**src/rtl/mpuc_pkg.sv**
```systemverilog
// rtl/mpuc_pkg.sv - coefficient constants, coefficient codes and twiddle decode for the W16 rotator
package mpuc_pkg;

  localparam int C383 = 25080;
  localparam int C707 = 46341;
  localparam int C924 = 60547;

  typedef enum logic [2:0] {
    COEF_ZERO,
    COEF_C383,
    COEF_C707,
    COEF_C924,
    COEF_ONE
  } coef_e;

  typedef struct packed {
    coef_e cos_code;
    coef_e sin_code;
    logic  cos_neg;
    logic  sin_neg;
  } twiddle_t;

  // Magnitudes repeat every quadrant; odd quadrants swap the cos and sin tables.
  function automatic twiddle_t twiddle_decode(input logic [3:0] k);
    twiddle_t t;
    coef_e    even_mag;
    coef_e    odd_mag;
    case (k[1:0])
      2'd0:    begin even_mag = COEF_ONE;  odd_mag = COEF_ZERO; end
      2'd1:    begin even_mag = COEF_C924; odd_mag = COEF_C383; end
      2'd2:    begin even_mag = COEF_C707; odd_mag = COEF_C707; end
      default: begin even_mag = COEF_C383; odd_mag = COEF_C924; end
    endcase
    t.cos_code = k[2] ? odd_mag : even_mag;
    t.sin_code = k[2] ? even_mag : odd_mag;
    t.cos_neg  = (k > 4'd4) && (k < 4'd12);
    t.sin_neg  = (k > 4'd8);
    return t;
  endfunction

endpackage

```
**src/rtl/mpuc_cmul_const.sv**
```systemverilog
// rtl/mpuc_cmul_const.sv - signed sample times unsigned Q0.CW coefficient code, rounded half up to W+1 bits
module mpuc_cmul_const
  import mpuc_pkg::*;
#(
  parameter int W  = 16,
  parameter int CW = 16
) (
  input  logic signed [W-1:0] x,
  input  coef_e               code,
  output logic signed [W:0]   p
);

  localparam int PW = W + CW + 1;
  localparam logic [CW-1:0] K383 = CW'(C383 >> (16 - CW));
  localparam logic [CW-1:0] K707 = CW'(C707 >> (16 - CW));
  localparam logic [CW-1:0] K924 = CW'(C924 >> (16 - CW));
  localparam logic signed [PW-1:0] HALF = PW'(1) << (CW - 1);

  logic [CW-1:0]        coef;
  logic signed [PW-1:0] xe;
  logic signed [PW-1:0] ce;
  logic signed [PW-1:0] prod;

  always_comb begin
    coef = '0;
    case (code)
      COEF_C383: coef = K383;
      COEF_C707: coef = K707;
      COEF_C924: coef = K924;
      default:   coef = '0;
    endcase
  end

  assign xe   = PW'(x);
  assign ce   = PW'(coef);
  assign prod = xe * ce;

  // Arithmetic shift after adding half gives floor(x*C/2^CW + 1/2) for both signs.
  always_comb begin
    p = '0;
    case (code)
      COEF_ONE:  p = {x[W-1], x};
      COEF_ZERO: p = '0;
      default:   p = (W+1)'((prod + HALF) >>> CW);
    endcase
  end

endmodule

```
**src/rtl/mpuc_rot16.sv**
```systemverilog
// rtl/mpuc_rot16.sv - 3-stage W16^k complex rotator with index accumulator; MPUC_ROT_SAT_EN selects saturation over wrap
module mpuc_rot16
  import mpuc_pkg::*;
#(
  parameter int W  = 16,
  parameter int CW = 16
) (
  input  logic                CLK,
  input  logic                RSTN,
  input  logic                ED,
  input  logic                DS,
  input  logic                START,
  input  logic [3:0]          STEP,
  input  logic signed [W-1:0] DR,
  input  logic signed [W-1:0] DI,
  output logic signed [W-1:0] DOR,
  output logic signed [W-1:0] DOI,
  output logic                RDY,
  output logic [3:0]          KOUT
);

  logic [3:0] acc;
  logic [3:0] k_in;
  twiddle_t   tw_in;

  logic                v1;
  logic signed [W-1:0] dr1, di1;
  twiddle_t            tw1;
  logic [3:0]          k1;

  logic signed [W:0]   prc, pis, pic, prs;
  logic                v2;
  logic signed [W:0]   prc2, pis2, pic2, prs2;
  logic                cneg2, sneg2;
  logic [3:0]          k2;

  logic signed [W+1:0] sum_r, sum_i;

  function automatic logic signed [W+1:0] apply_sign(input logic signed [W:0] p, input logic neg);
    logic signed [W+1:0] e;
    e = (W+2)'(p);
    return neg ? -e : e;
  endfunction

`ifdef MPUC_ROT_SAT_EN
  localparam logic signed [W+1:0] SMAX = (W+2)'(2**(W-1) - 1);
  localparam logic signed [W+1:0] SMIN = -SMAX - 1;

  function automatic logic signed [W-1:0] reduce(input logic signed [W+1:0] s);
    if (s > SMAX) return W'(SMAX);
    if (s < SMIN) return W'(SMIN);
    return W'(s);
  endfunction
`else
  function automatic logic signed [W-1:0] reduce(input logic signed [W+1:0] s);
    return W'(s);
  endfunction
`endif

  assign k_in  = START ? 4'd0 : acc;
  assign tw_in = twiddle_decode(k_in);

  // S1: index accumulator, input capture and twiddle decode
  always_ff @(posedge CLK or negedge RSTN) begin
    if (!RSTN) begin
      acc <= '0;
      v1  <= 1'b0;
      dr1 <= '0;
      di1 <= '0;
      tw1 <= '{cos_code: COEF_ZERO, sin_code: COEF_ZERO, cos_neg: 1'b0, sin_neg: 1'b0};
      k1  <= '0;
    end else if (ED) begin
      v1 <= DS;
      if (DS) begin
        acc <= k_in + STEP;
        dr1 <= DR;
        di1 <= DI;
        tw1 <= tw_in;
        k1  <= k_in;
      end
    end
  end

  mpuc_cmul_const #(.W(W), .CW(CW)) u_rc (.x(dr1), .code(tw1.cos_code), .p(prc));
  mpuc_cmul_const #(.W(W), .CW(CW)) u_is (.x(di1), .code(tw1.sin_code), .p(pis));
  mpuc_cmul_const #(.W(W), .CW(CW)) u_ic (.x(di1), .code(tw1.cos_code), .p(pic));
  mpuc_cmul_const #(.W(W), .CW(CW)) u_rs (.x(dr1), .code(tw1.sin_code), .p(prs));

  // S2: magnitude products; signs travel alongside and are applied in S3
  always_ff @(posedge CLK or negedge RSTN) begin
    if (!RSTN) begin
      v2    <= 1'b0;
      prc2  <= '0;
      pis2  <= '0;
      pic2  <= '0;
      prs2  <= '0;
      cneg2 <= 1'b0;
      sneg2 <= 1'b0;
      k2    <= '0;
    end else if (ED) begin
      v2 <= v1;
      if (v1) begin
        prc2  <= prc;
        pis2  <= pis;
        pic2  <= pic;
        prs2  <= prs;
        cneg2 <= tw1.cos_neg;
        sneg2 <= tw1.sin_neg;
        k2    <= k1;
      end
    end
  end

  assign sum_r = apply_sign(prc2, cneg2) + apply_sign(pis2, sneg2);
  assign sum_i = apply_sign(pic2, cneg2) - apply_sign(prs2, sneg2);

  // S3: combine, reduce to W bits; data outputs hold between valid samples
  always_ff @(posedge CLK or negedge RSTN) begin
    if (!RSTN) begin
      DOR  <= '0;
      DOI  <= '0;
      RDY  <= 1'b0;
      KOUT <= '0;
    end else if (ED) begin
      RDY <= v2;
      if (v2) begin
        DOR  <= reduce(sum_r);
        DOI  <= reduce(sum_i);
        KOUT <= k2;
      end
    end
  end

endmodule

```
**config.mk**
```make
export PLATFORM = ihp-sg13g2
export DESIGN_NAME = mpuc_rot16
export DESIGN_NICKNAME = d
export VERILOG_FILES = /design/src/rtl/mpuc_pkg.sv /design/src/rtl/mpuc_cmul_const.sv /design/src/rtl/mpuc_rot16.sv
export SDC_FILE = /design/constraint.sdc
export NUM_CORES = 2
export LEC_CHECK = 0
export BUFFER_PORTS_ARGS = -buffer_cell sg13g2_buf_2
export CAP_MARGIN = 30
export CORE_ASPECT_RATIO = 1.75
export CORE_UTILIZATION = 45
export CTS_BUF_LIST = sg13g2_buf_8 sg13g2_buf_16
export DETAILED_ROUTE_END_ITERATION = 10
export GPL_TIMING_DRIVEN = 0
export HOLD_SLACK_MARGIN = 0.15
export PLACE_DENSITY = 0.64
export RECOVER_POWER = 25
export REMOVE_ABC_BUFFERS = 1
export SETUP_SLACK_MARGIN = 0.15
export SLEW_MARGIN = 20
export SYNTH_ARGS = -nofsm -noshare
export SYNTH_HDL_FRONTEND = slang
export SYNTH_SLANG_ARGS = --single-unit
```
**constraint.sdc**
```tcl
create_clock -name CLK -period 6.9 [get_ports CLK]
set_input_delay 1.035 -clock CLK [delete_from_list [all_inputs] [get_ports CLK]]
set_output_delay 1.035 -clock CLK [all_outputs]
set_load 0.05 [all_outputs]
```
**ihp-sg13g2_excerpts/config.mk**
```make
# Some lines of ihp-sg13g2/config.mk
# A value set with ?= is a default, which the design's own settings replace.
export DONT_USE_CELLS += \
sg13g2_lgcp_1 \
sg13g2_sighold \
sg13g2_slgcp_1 \
sg13g2_dfrbp_2
export MIN_ROUTING_LAYER    ?= Metal2
export MAX_ROUTING_LAYER    ?= Metal5
```
**ihp-sg13g2_excerpts/tech.lef**
```lef
# Some lines of ihp-sg13g2/lef/sg13g2_tech.lef
LAYER Metal1
  TYPE ROUTING ;
  DIRECTION HORIZONTAL ;
  PITCH 0.42 ;
  WIDTH 0.16 ;
END Metal1
LAYER Metal2
  TYPE ROUTING ;
  DIRECTION VERTICAL ;
  PITCH 0.48 ;
  WIDTH 0.20 ;
END Metal2
LAYER Metal3
  TYPE ROUTING ;
  DIRECTION HORIZONTAL ;
  PITCH 0.42 ;
  WIDTH 0.20 ;
END Metal3
LAYER Metal4
  TYPE ROUTING ;
  DIRECTION VERTICAL ;
  PITCH 0.48 ;
  WIDTH 0.20 ;
END Metal4
LAYER Metal5
  TYPE ROUTING ;
  DIRECTION HORIZONTAL ;
  PITCH 0.42 ;
  WIDTH 0.20 ;
END Metal5
# Some lines of ihp-sg13g2/lef/sg13g2_stdcell.lef
SITE CoreSite
  CLASS CORE ;
  SIZE 0.48 BY 3.78 ;
END CoreSite
```
**ihp-sg13g2_excerpts/setRC.tcl**
```tcl
# Some lines of ihp-sg13g2/setRC.tcl
# kohm/um and pF/um, for estimates until the routed wires are extracted.
set_layer_rc -layer Metal2 -resistance 2.53519E-03 -capacitance 1.69121E-04
set_layer_rc -layer Metal3 -resistance 1.54329E-03 -capacitance 1.82832E-04
set_layer_rc -layer Metal4 -resistance 6.31424E-04 -capacitance 1.66454E-04
set_layer_rc -layer Metal5 -resistance 6.84051E-04 -capacitance 8.57431E-05
set_wire_rc -signal -resistance 2.07259E-03 -capacitance 1.73072E-04
set_wire_rc -clock -resistance 2.48603E-03 -capacitance 1.44812E-04
```
**ihp-sg13g2_excerpts/cells.lib**
```liberty
/* Excerpt of the cell library that the flow read, with its values unchanged. It holds, for a
   selection of cell families, the type with the most instances after synthesis. It also covers part
   of the worst setup path after synthesis. Some of that path's arcs have their delay table, in
   full. Of an arc's conditions, only those that set its delay on the path are kept. The other
   tables are samples, cut to their first index points. Everything else is left out. */
/* ihp-sg13g2/lib/sg13g2_stdcell_typ_1p20V_25C.lib */
library (sg13g2_stdcell_typ_1p20V_25C) {
  delay_model : table_lookup;
  capacitive_load_unit (1,pf);
  leakage_power_unit : "1pW";
  time_unit : "1ns";
  voltage_unit : "1V";
  nom_temperature : 25;
  nom_voltage : 1.2;
  operating_conditions (sg13g2_stdcell_typ_1p20V_25C) {
    process : 1;
    temperature : 25;
    voltage : 1.2;
  }
  power_lut_template (POWER_7x7ds1) {
    variable_1 : input_transition_time;
    variable_2 : total_output_net_capacitance;
  }
  lu_table_template (TIMING_DELAY_7x7ds1) {
    variable_1 : input_net_transition;
    variable_2 : total_output_net_capacitance;
  }
  cell (sg13g2_a21oi_1) {
    area : 9.072;
    cell_leakage_power : 114.477;
    pin (Y) {
      direction : "output";
      function : "!((A1*A2)+B1)";
      max_capacitance : 0.3;
      internal_power () {
        related_pin : "B1";
        rise_power (POWER_7x7ds1) {
          index_1 ("0.0186, 0.0966");
          index_2 ("0.001, 0.0234, 0.039");
          values ( \
            "0.00220478, 0.00264468, 0.0026041", \
            "0.00214634, 0.00240001, 0.00244723" \
          );
        }
      }
    }
    pin (A1) {
      direction : "input";
      capacitance : 0.00301392;
      rise_capacitance : 0.00298592;
      fall_capacitance : 0.00304192;
    }
    pin (A2) {
      direction : "input";
      capacitance : 0.00304949;
      rise_capacitance : 0.00309582;
      fall_capacitance : 0.00300316;
    }
    pin (B1) {
      direction : "input";
      capacitance : 0.00287829;
      rise_capacitance : 0.0029488;
      fall_capacitance : 0.00280779;
    }
  }
  cell (sg13g2_buf_1) {
    area : 7.2576;
    cell_leakage_power : 110.317;
    pin (X) {
      direction : "output";
      function : "A";
      max_capacitance : 0.3;
    }
    pin (A) {
      direction : "input";
      capacitance : 0.00226339;
      rise_capacitance : 0.00229273;
      fall_capacitance : 0.00223405;
    }
  }
  cell (sg13g2_nand2_1) {
    area : 7.2576;
    cell_leakage_power : 81.2456;
    pin (Y) {
      direction : "output";
      function : "!(A*B)";
      max_capacitance : 0.3;
    }
    pin (A) {
      direction : "input";
      capacitance : 0.00288593;
      rise_capacitance : 0.00292764;
      fall_capacitance : 0.00284422;
    }
    pin (B) {
      direction : "input";
      capacitance : 0.00297812;
      rise_capacitance : 0.00309603;
      fall_capacitance : 0.0028602;
    }
  }
  cell (sg13g2_nor3_1) {
    area : 9.072;
    pin (Y) {
      direction : "output";
      function : "!(A+B+C)";
      max_capacitance : 0.3;
      timing () {
        related_pin : "B";
        timing_sense : negative_unate;
        timing_type : combinational;
        cell_fall (TIMING_DELAY_7x7ds1) {
          index_1 ("0.0186, 0.0966, 0.174, 0.3294, 0.6408, 1.263, 2.5074");
          index_2 ("0.001, 0.0234, 0.039, 0.0648, 0.108, 0.18, 0.3");
          values ( \
            "0.0273602, 0.0768107, 0.110157, 0.165141, 0.257053, 0.410222, 0.665257", \
            "0.0555303, 0.123415, 0.159222, 0.215354, 0.307246, 0.460181, 0.715334", \
            "0.071386, 0.158705, 0.200644, 0.26168, 0.356224, 0.509528, 0.764505", \
            "0.0924749, 0.211859, 0.265388, 0.339547, 0.445844, 0.605727, 0.861685", \
            "0.12004, 0.28928, 0.362413, 0.460102, 0.592818, 0.779161, 1.054", \
            "0.152371, 0.3957, 0.500718, 0.635132, 0.816247, 1.05449, 1.38434", \
            "0.185397, 0.52852, 0.68235, 0.879703, 1.13179, 1.46298, 1.8961" \
          );
        }
      }
    }
    pin (A) {
      direction : "input";
      capacitance : 0.00301098;
      rise_capacitance : 0.00297013;
      fall_capacitance : 0.00305182;
    }
    pin (B) {
      direction : "input";
      capacitance : 0.00302226;
      rise_capacitance : 0.00301265;
      fall_capacitance : 0.00303188;
    }
    pin (C) {
      direction : "input";
      capacitance : 0.00289876;
      rise_capacitance : 0.00297618;
      fall_capacitance : 0.00282134;
    }
  }
  cell (sg13g2_o21ai_1) {
    area : 9.072;
    cell_leakage_power : 126.64;
    pin (Y) {
      direction : "output";
      function : "!((A1+A2)*B1)";
      max_capacitance : 0.3;
      timing () {
        related_pin : "A2";
        timing_sense : negative_unate;
        timing_type : combinational;
        cell_fall (TIMING_DELAY_7x7ds1) {
          index_1 ("0.0186, 0.0966, 0.174, 0.3294, 0.6408, 1.263, 2.5074");
          index_2 ("0.001, 0.0234, 0.039, 0.0648, 0.108, 0.18, 0.3");
          values ( \
            "0.0393224, 0.133673, 0.19786, 0.304057, 0.481726, 0.777599, 1.27088", \
            "0.0625656, 0.168741, 0.233757, 0.340186, 0.518086, 0.81456, 1.30742", \
            "0.0752713, 0.197652, 0.26575, 0.373535, 0.551716, 0.848064, 1.34173", \
            "0.0903018, 0.244209, 0.320506, 0.435625, 0.617644, 0.914489, 1.40805", \
            "0.105905, 0.314431, 0.408094, 0.540585, 0.739224, 1.04678, 1.54334", \
            "0.119384, 0.412472, 0.536391, 0.703169, 0.938571, 1.28172, 1.80436", \
            "0.127418, 0.532428, 0.707497, 0.935265, 1.23622, 1.65535, 2.25106" \
          );
        }
      }
      internal_power () {
        related_pin : "B1";
        rise_power (POWER_7x7ds1) {
          index_1 ("0.0186, 0.0966, 0.174");
          index_2 ("0.001, 0.0234, 0.039");
          values ( \
            "0.00172614, 0.00224959, 0.00224182", \
            "0.00156982, 0.00200902, 0.00204874", \
            "0.00172095, 0.00186158, 0.00200056" \
          );
        }
      }
    }
    pin (A1) {
      direction : "input";
      capacitance : 0.00337155;
      rise_capacitance : 0.00346418;
      fall_capacitance : 0.00327892;
    }
    pin (A2) {
      direction : "input";
      capacitance : 0.0033406;
      rise_capacitance : 0.00352754;
      fall_capacitance : 0.00315366;
    }
    pin (B1) {
      direction : "input";
      capacitance : 0.00320963;
      rise_capacitance : 0.00329962;
      fall_capacitance : 0.00311964;
    }
  }
  cell (sg13g2_xor2_1) {
    area : 14.5152;
    pin (X) {
      direction : "output";
      function : "(A^B)";
      max_capacitance : 0.3;
      timing () {
        related_pin : "B";
        timing_sense : positive_unate;
        timing_type : combinational;
        when : "!A";
        cell_rise (TIMING_DELAY_7x7ds1) {
          index_1 ("0.0186, 0.0966, 0.174, 0.3294, 0.6408, 1.263, 2.5074");
          index_2 ("0.001, 0.0234, 0.039, 0.0648, 0.108, 0.18, 0.3");
          values ( \
            "0.0748588, 0.203347, 0.292217, 0.440351, 0.688996, 1.10486, 1.79748", \
            "0.106176, 0.236836, 0.326459, 0.474968, 0.723575, 1.1395, 1.83238", \
            "0.127468, 0.258204, 0.347816, 0.496313, 0.745252, 1.16054, 1.85355", \
            "0.158904, 0.289961, 0.379787, 0.528071, 0.776976, 1.1926, 1.8856", \
            "0.203132, 0.33678, 0.426962, 0.574869, 0.823816, 1.23898, 1.93141", \
            "0.26273, 0.40308, 0.493507, 0.641577, 0.890709, 1.30495, 1.99694", \
            "0.338786, 0.497061, 0.586137, 0.734581, 0.983348, 1.39776, 2.08997" \
          );
        }
      }
    }
    pin (A) {
      direction : "input";
      capacitance : 0.00574527;
      rise_capacitance : 0.00581365;
      fall_capacitance : 0.00567688;
    }
    pin (B) {
      direction : "input";
      capacitance : 0.00513561;
      rise_capacitance : 0.00521677;
      fall_capacitance : 0.00505445;
    }
  }
}
```
======== The excerpt's cells in the synthesized netlist ========
cells by type
  library cell      count  area of all instances (sq um)
  o21ai_1           957    8,681.9
  nand2_1           815    5,914.9
  buf_1             765    5,552.1
  a21oi_1           759    6,885.6
  xor2_1            299    4,340.0
  nor3_1            249    2,258.9
  other types (32)  4,367  53,887.5
  all cells         8,211  87,521.0

======== Cell delays on the worst setup path before layout ========
No wires, ideal clock.
start of the path
  path kind ............................... reg2reg
  clock arrival at the launching flip-flop .. 0.0000 ns
arc by arc
  library cell   arc     edge in and out  slew at the input (ns)  fanout  load (pF)  arc delay (ns)
  dfrbpq_1       CLK->Q  rise->rise       0.0000                  1       0.0087     0.1698
  buf_8          A->X    rise->rise       0.0467                  3       0.0228     0.0781
  buf_16         A->X    rise->rise       0.0261                  10      0.0708     0.0734
  mux2_1         S->X    rise->fall       0.0317                  1       0.0026     0.1489
  buf_2          A->X    fall->fall       0.0345                  5       0.0161     0.0888
  and3_1         C->X    fall->fall       0.0380                  1       0.0022     0.0820
  buf_1          A->X    fall->fall       0.0207                  4       0.0148     0.0876
  o21ai_1        A1->Y   fall->rise       0.0547                  1       0.0023     0.0892
  buf_1          A->X    rise->rise       0.0625                  3       0.0117     0.1001
  xor2_1         B->X    rise->rise       0.0585                  1       0.0039     0.1074
  buf_4          A->X    rise->rise       0.0628                  10      0.0351     0.1226
  a21o_1         A1->X   rise->rise       0.0529                  1       0.0031     0.1031
  (+7 left out)  n/a     n/a              n/a                     n/a     n/a        n/a
  o21ai_1        A2->Y   rise->fall       0.1161                  1       0.0026     0.0735
  buf_2          A->X    fall->fall       0.0385                  4       0.0113     0.0842
  a221oi_1       A2->Y   fall->rise       0.0312                  1       0.0027     0.1384
  buf_2          A->X    rise->rise       0.1042                  4       0.0119     0.1129
  nor3_1         B->Y    rise->fall       0.0394                  1       0.0030     0.0398
  nor4_1         A->Y    fall->rise       0.0349                  2       0.0082     0.2070
  a21oi_1        A2->Y   rise->fall       0.1986                  1       0.0032     0.1072
  o21ai_1        A2->Y   fall->rise       0.0606                  1       0.0023     0.0836
  nor2b_1        B_N->Y  rise->rise       0.0658                  1       0.0051     0.1163
  xnor2_1        B->Y    rise->rise       0.0720                  1       0.0031     0.0965
  a21oi_1        A2->Y   rise->fall       0.0644                  1       0.0026     0.0676
  a21o_1         B1->X   fall->fall       0.0408                  1       0.0014     0.1006
end of the path
  arrival ................................. 3.3610 ns
  data required time ...................... 6.7809 ns
  slack ................................... 3.4199 ns

==> metrics.md <==
| Metric | Value |
|---|---|
| Pleak | 7010 nW |
| Placed instance count | between 7000 and 8000 |
| Initial antenna violation count | 1 |
| Reg2Reg Capture Point | prs2[11]$_DFFE_PN0P_ |
| Flops & latches, synth | 155 |
| Most used cell, CP | buf_2 |
| Vias in the first global route | 52500 |
| Row cnt | between 150 and 200 |
| Max-fanout violation count | 1 |
| Slew @ Worst Pin | 1.02 ns |
| DP Wirelength | ~260000 um |
| Clock transition at path regs | approximately 0.020 ns |
| Area leader, netlist | xnor2_1 |
| N_taps | 0 |
| Crit Path Class | register to register |
| Post-route clock period utilization | between 90% and 100% |
| Final Max Slew Viols | 0 |
| Die footprint | 228000 um^2 |
| Vias | 61100 |
| Crit path time final | 6.58 ns |
| Synth cell types | 38 |
| Slowest Stage Delay on Critical Path | 0.27 ns |
| Startpoint class of the critical path | register |
| Initial DRC count | around 8600 |
| Final wirelength | 309000 um |
| Final nets | 7907 |
| Vias/cell | 7.76 |
| Global route overflow | 0 |
| Final Cell Area | about 84000 um^2 |
| Starting Density | approximately 45% |
| Synth top area share | 11.3% |
| Hold WC Path Type | register to register |
| R2R Path Start | tw1[4]$_DFFE_PN0P_ |
| Crit end category | register |
| Maximum clock insertion buffer count | 3 |
| Seq. cell area | roughly 7600 um^2 |
| Setup_tns | 0 ns |
| I/O Buffers | between 70 and 80 |
| Slew margin rel. | between 50 and 60% |
| Status | finished, violations left |
| FF-to-FF setup slack | 0.32 ns |
| Synth top area cells | xnor2_1, o21ai_1, dfrbpq_1 |
| Worst Setup SP | tw1[4]$_DFFE_PN0P_ |
| Multi-input gate area | 67400 um^2 |
| CP max stage cell | buf_2 |
| Syn-to-layout area delta | -3.52% |
| # setup viols final | 0 |
| Share of layout cells above drive strength 1 | 2.12% |
| Die Y | 618 um |
| WL per Instance | 39.3 um |
| Largest net degree at the start of global routing | 17 |
| Worst r2r path cells | 34 |
| Power density cells | 180 nW/um^2 |
| Critical path arrival | 6.76 ns |
| Worst Path Max Fanout | 8 |
| Fillers | 12700 |
| Die X-Extent | 368 um |
| VDD IR-drop max | 6.86 mV |
| Routed Antenna Nets | 0 |
| Total clock sinks | 155 |
| Clock skew | 0.0286 ns |
| CTS H-tree depth | 5 |
| TritonCTS Buffers | 49 |
| Max_cap viols | 0 |
| Root Buffer | buf_16 |
| CORE AREA | approximately 190000 um^2 |
| Yosys warns | 1 |
| Syn Std Cell Area | a little under 90000 um^2 |
| RSZ-0062 raised after global routing | yes |
| Critical Path RT | 7.08 ns |
| Drt drc | 0 |
| Sequential share of the synthesized area | 8.68% |
| Average size of a mapped cell | 10.7 um^2 |
| GR Util All Layers | 16.9% |
| End of the critical path | prs2[11]$_DFFE_PN0P_ |
| DRT Pass-1 Iters | 6 |
| Fin cells | 7870 |
| GPL Wtd Cong | between 0.5 and 0.6 |
| DP Area | slightly above 80000 um^2 |
| Clock latency on the worst-skew pair | 0.32 ns |
| Failing checks | max-fanout violations |
| TritonCTS clock tree | done |
| Post-Synthesis Cells | 8211 |
| First-pass GRT wire length | 428000 um |
| Fin. Hold Viols | 0 |
| IO Pins | 78 |
| Fmax | 152 MHz |
## cells in the mapped netlist, drive strengths merged
master,number
or3,77
a22oi,245
nor2,680
nand3b,61
nor2b,174
mux2,114
xnor2,684
or4,16
a21o,249
or2,168
dfrbpq,155
nand3,274
and4,35
a21oi,761
o21ai,957
nor3,252
nand4,74
nand2,817
inv,200
xor2,299
and3,73
nor4,52
and2,213
nand2b,241
buf,1208
a221oi,132
## critical path: cells and delay by family (launching register included)
family	cells	cell delay, ns
compound gates	11	2.01
xor+xnor	4	0.65
buf+inv	13	2.70
flops	1	0.17
simple gates	6	0.89
## kinds of logic after synthesis
group           Yosys count  synth area share (%)
buf+inv                1408                  14.3
xor+xnor                983                  16.3
compound gates         2344                  26.7
simple gates           3207                  31.7
mux                     114                  2.36
flops                   155                  8.68
## worst min path at each step
stage	start	to	slack, ns	cells after the start
after CTS	DOI[6]$_DFFE_PN0P_	DOI[6]$_DFFE_PN0P_	0.28	2
after global placement	DOR[4]$_DFFE_PN0P_	DOR[4]$_DFFE_PN0P_	0.27	2
final	DOI[6]$_DFFE_PN0P_	DOI[6]$_DFFE_PN0P_	0.28	2
after floorplan	k1[3]$_DFFE_PN0P_	k1[3]$_DFFE_PN0P_	0.26	2
after global routing	DOR[11]$_DFFE_PN0P_	DOR[11]$_DFFE_PN0P_	0.30	2
after detailed placement	DOR[11]$_DFFE_PN0P_	DOR[11]$_DFFE_PN0P_	0.28	2
## repair_timing
action,CTS,global route
gates resized for setup,11,15
hold buffers,0,0
pin swaps,1,12
hold endpoints to repair,0,0
endpoints found under the setup margin,31,32
setup buffers,1,20
## report_power, final
group	internal [mW]	total, mW	switching (mW)
Sequential	1.66	1.88	0.212
Clock	1.03	1.46	0.427
Combinational	4.05	11.9	7.80
Total	6.74	15.2	8.44
## placed cells by master (no fill, tap or decap), types with 245 or more instances in the layout
master	netlist	routed
a21oi_1	759	759
nor3_1	249	249
xor2_1	299	299
a22oi_1	245	245
nand3_1	274	274
buf_1	765	718
a21o_1	249	249
o21ai_1	957	957
xnor2_1	684	684
nor2_1	678	678
nand2_1	815	813
## state kept, by name, indices dropped and copies added, names as in the netlist, 16 cells and up
signal,count
DOI,16
dr1,16
pis2,16
di1,16
prc2,16
pic2,16
prs2,16
DOR,16
## layer usage
metal	wire length [um]	vias to the layer above	track usage, %
Metal1	-	27000	-
Metal2	123000	27900	40.2
Metal3	100000	5799	19.3
Metal4	82700	451	11.6
Metal5	2920	-	0.0507
## per-stage QoR
stage	utilization [%]	hold WS, ns	setup slack [ns]	power [mW]
CTS	43.7	0.284	0.0678	14.8
global placement	39.9	0.275	-9.02	13.1
floorplan	-	0.262	-1.70	9.91
detailed placement	42.5	0.277	-0.378	13.3
global route	43.8	0.300	0.133	16.0
finish	43.8	0.284	0.315	15.2
## final cells by class
class                           instances  share of cell area [%]
Clock buffer                           49                    2.63
Timing Repair Buffer                  812                    7.19
Sequential cell                       155                    8.99
Multi-Input combinational cell       6648                    79.8
Antenna cell                            1                 0.00645
Clock inverter                          5                  0.0322
Inverter                              200                    1.30
Power figures use the tool's default switching activity.
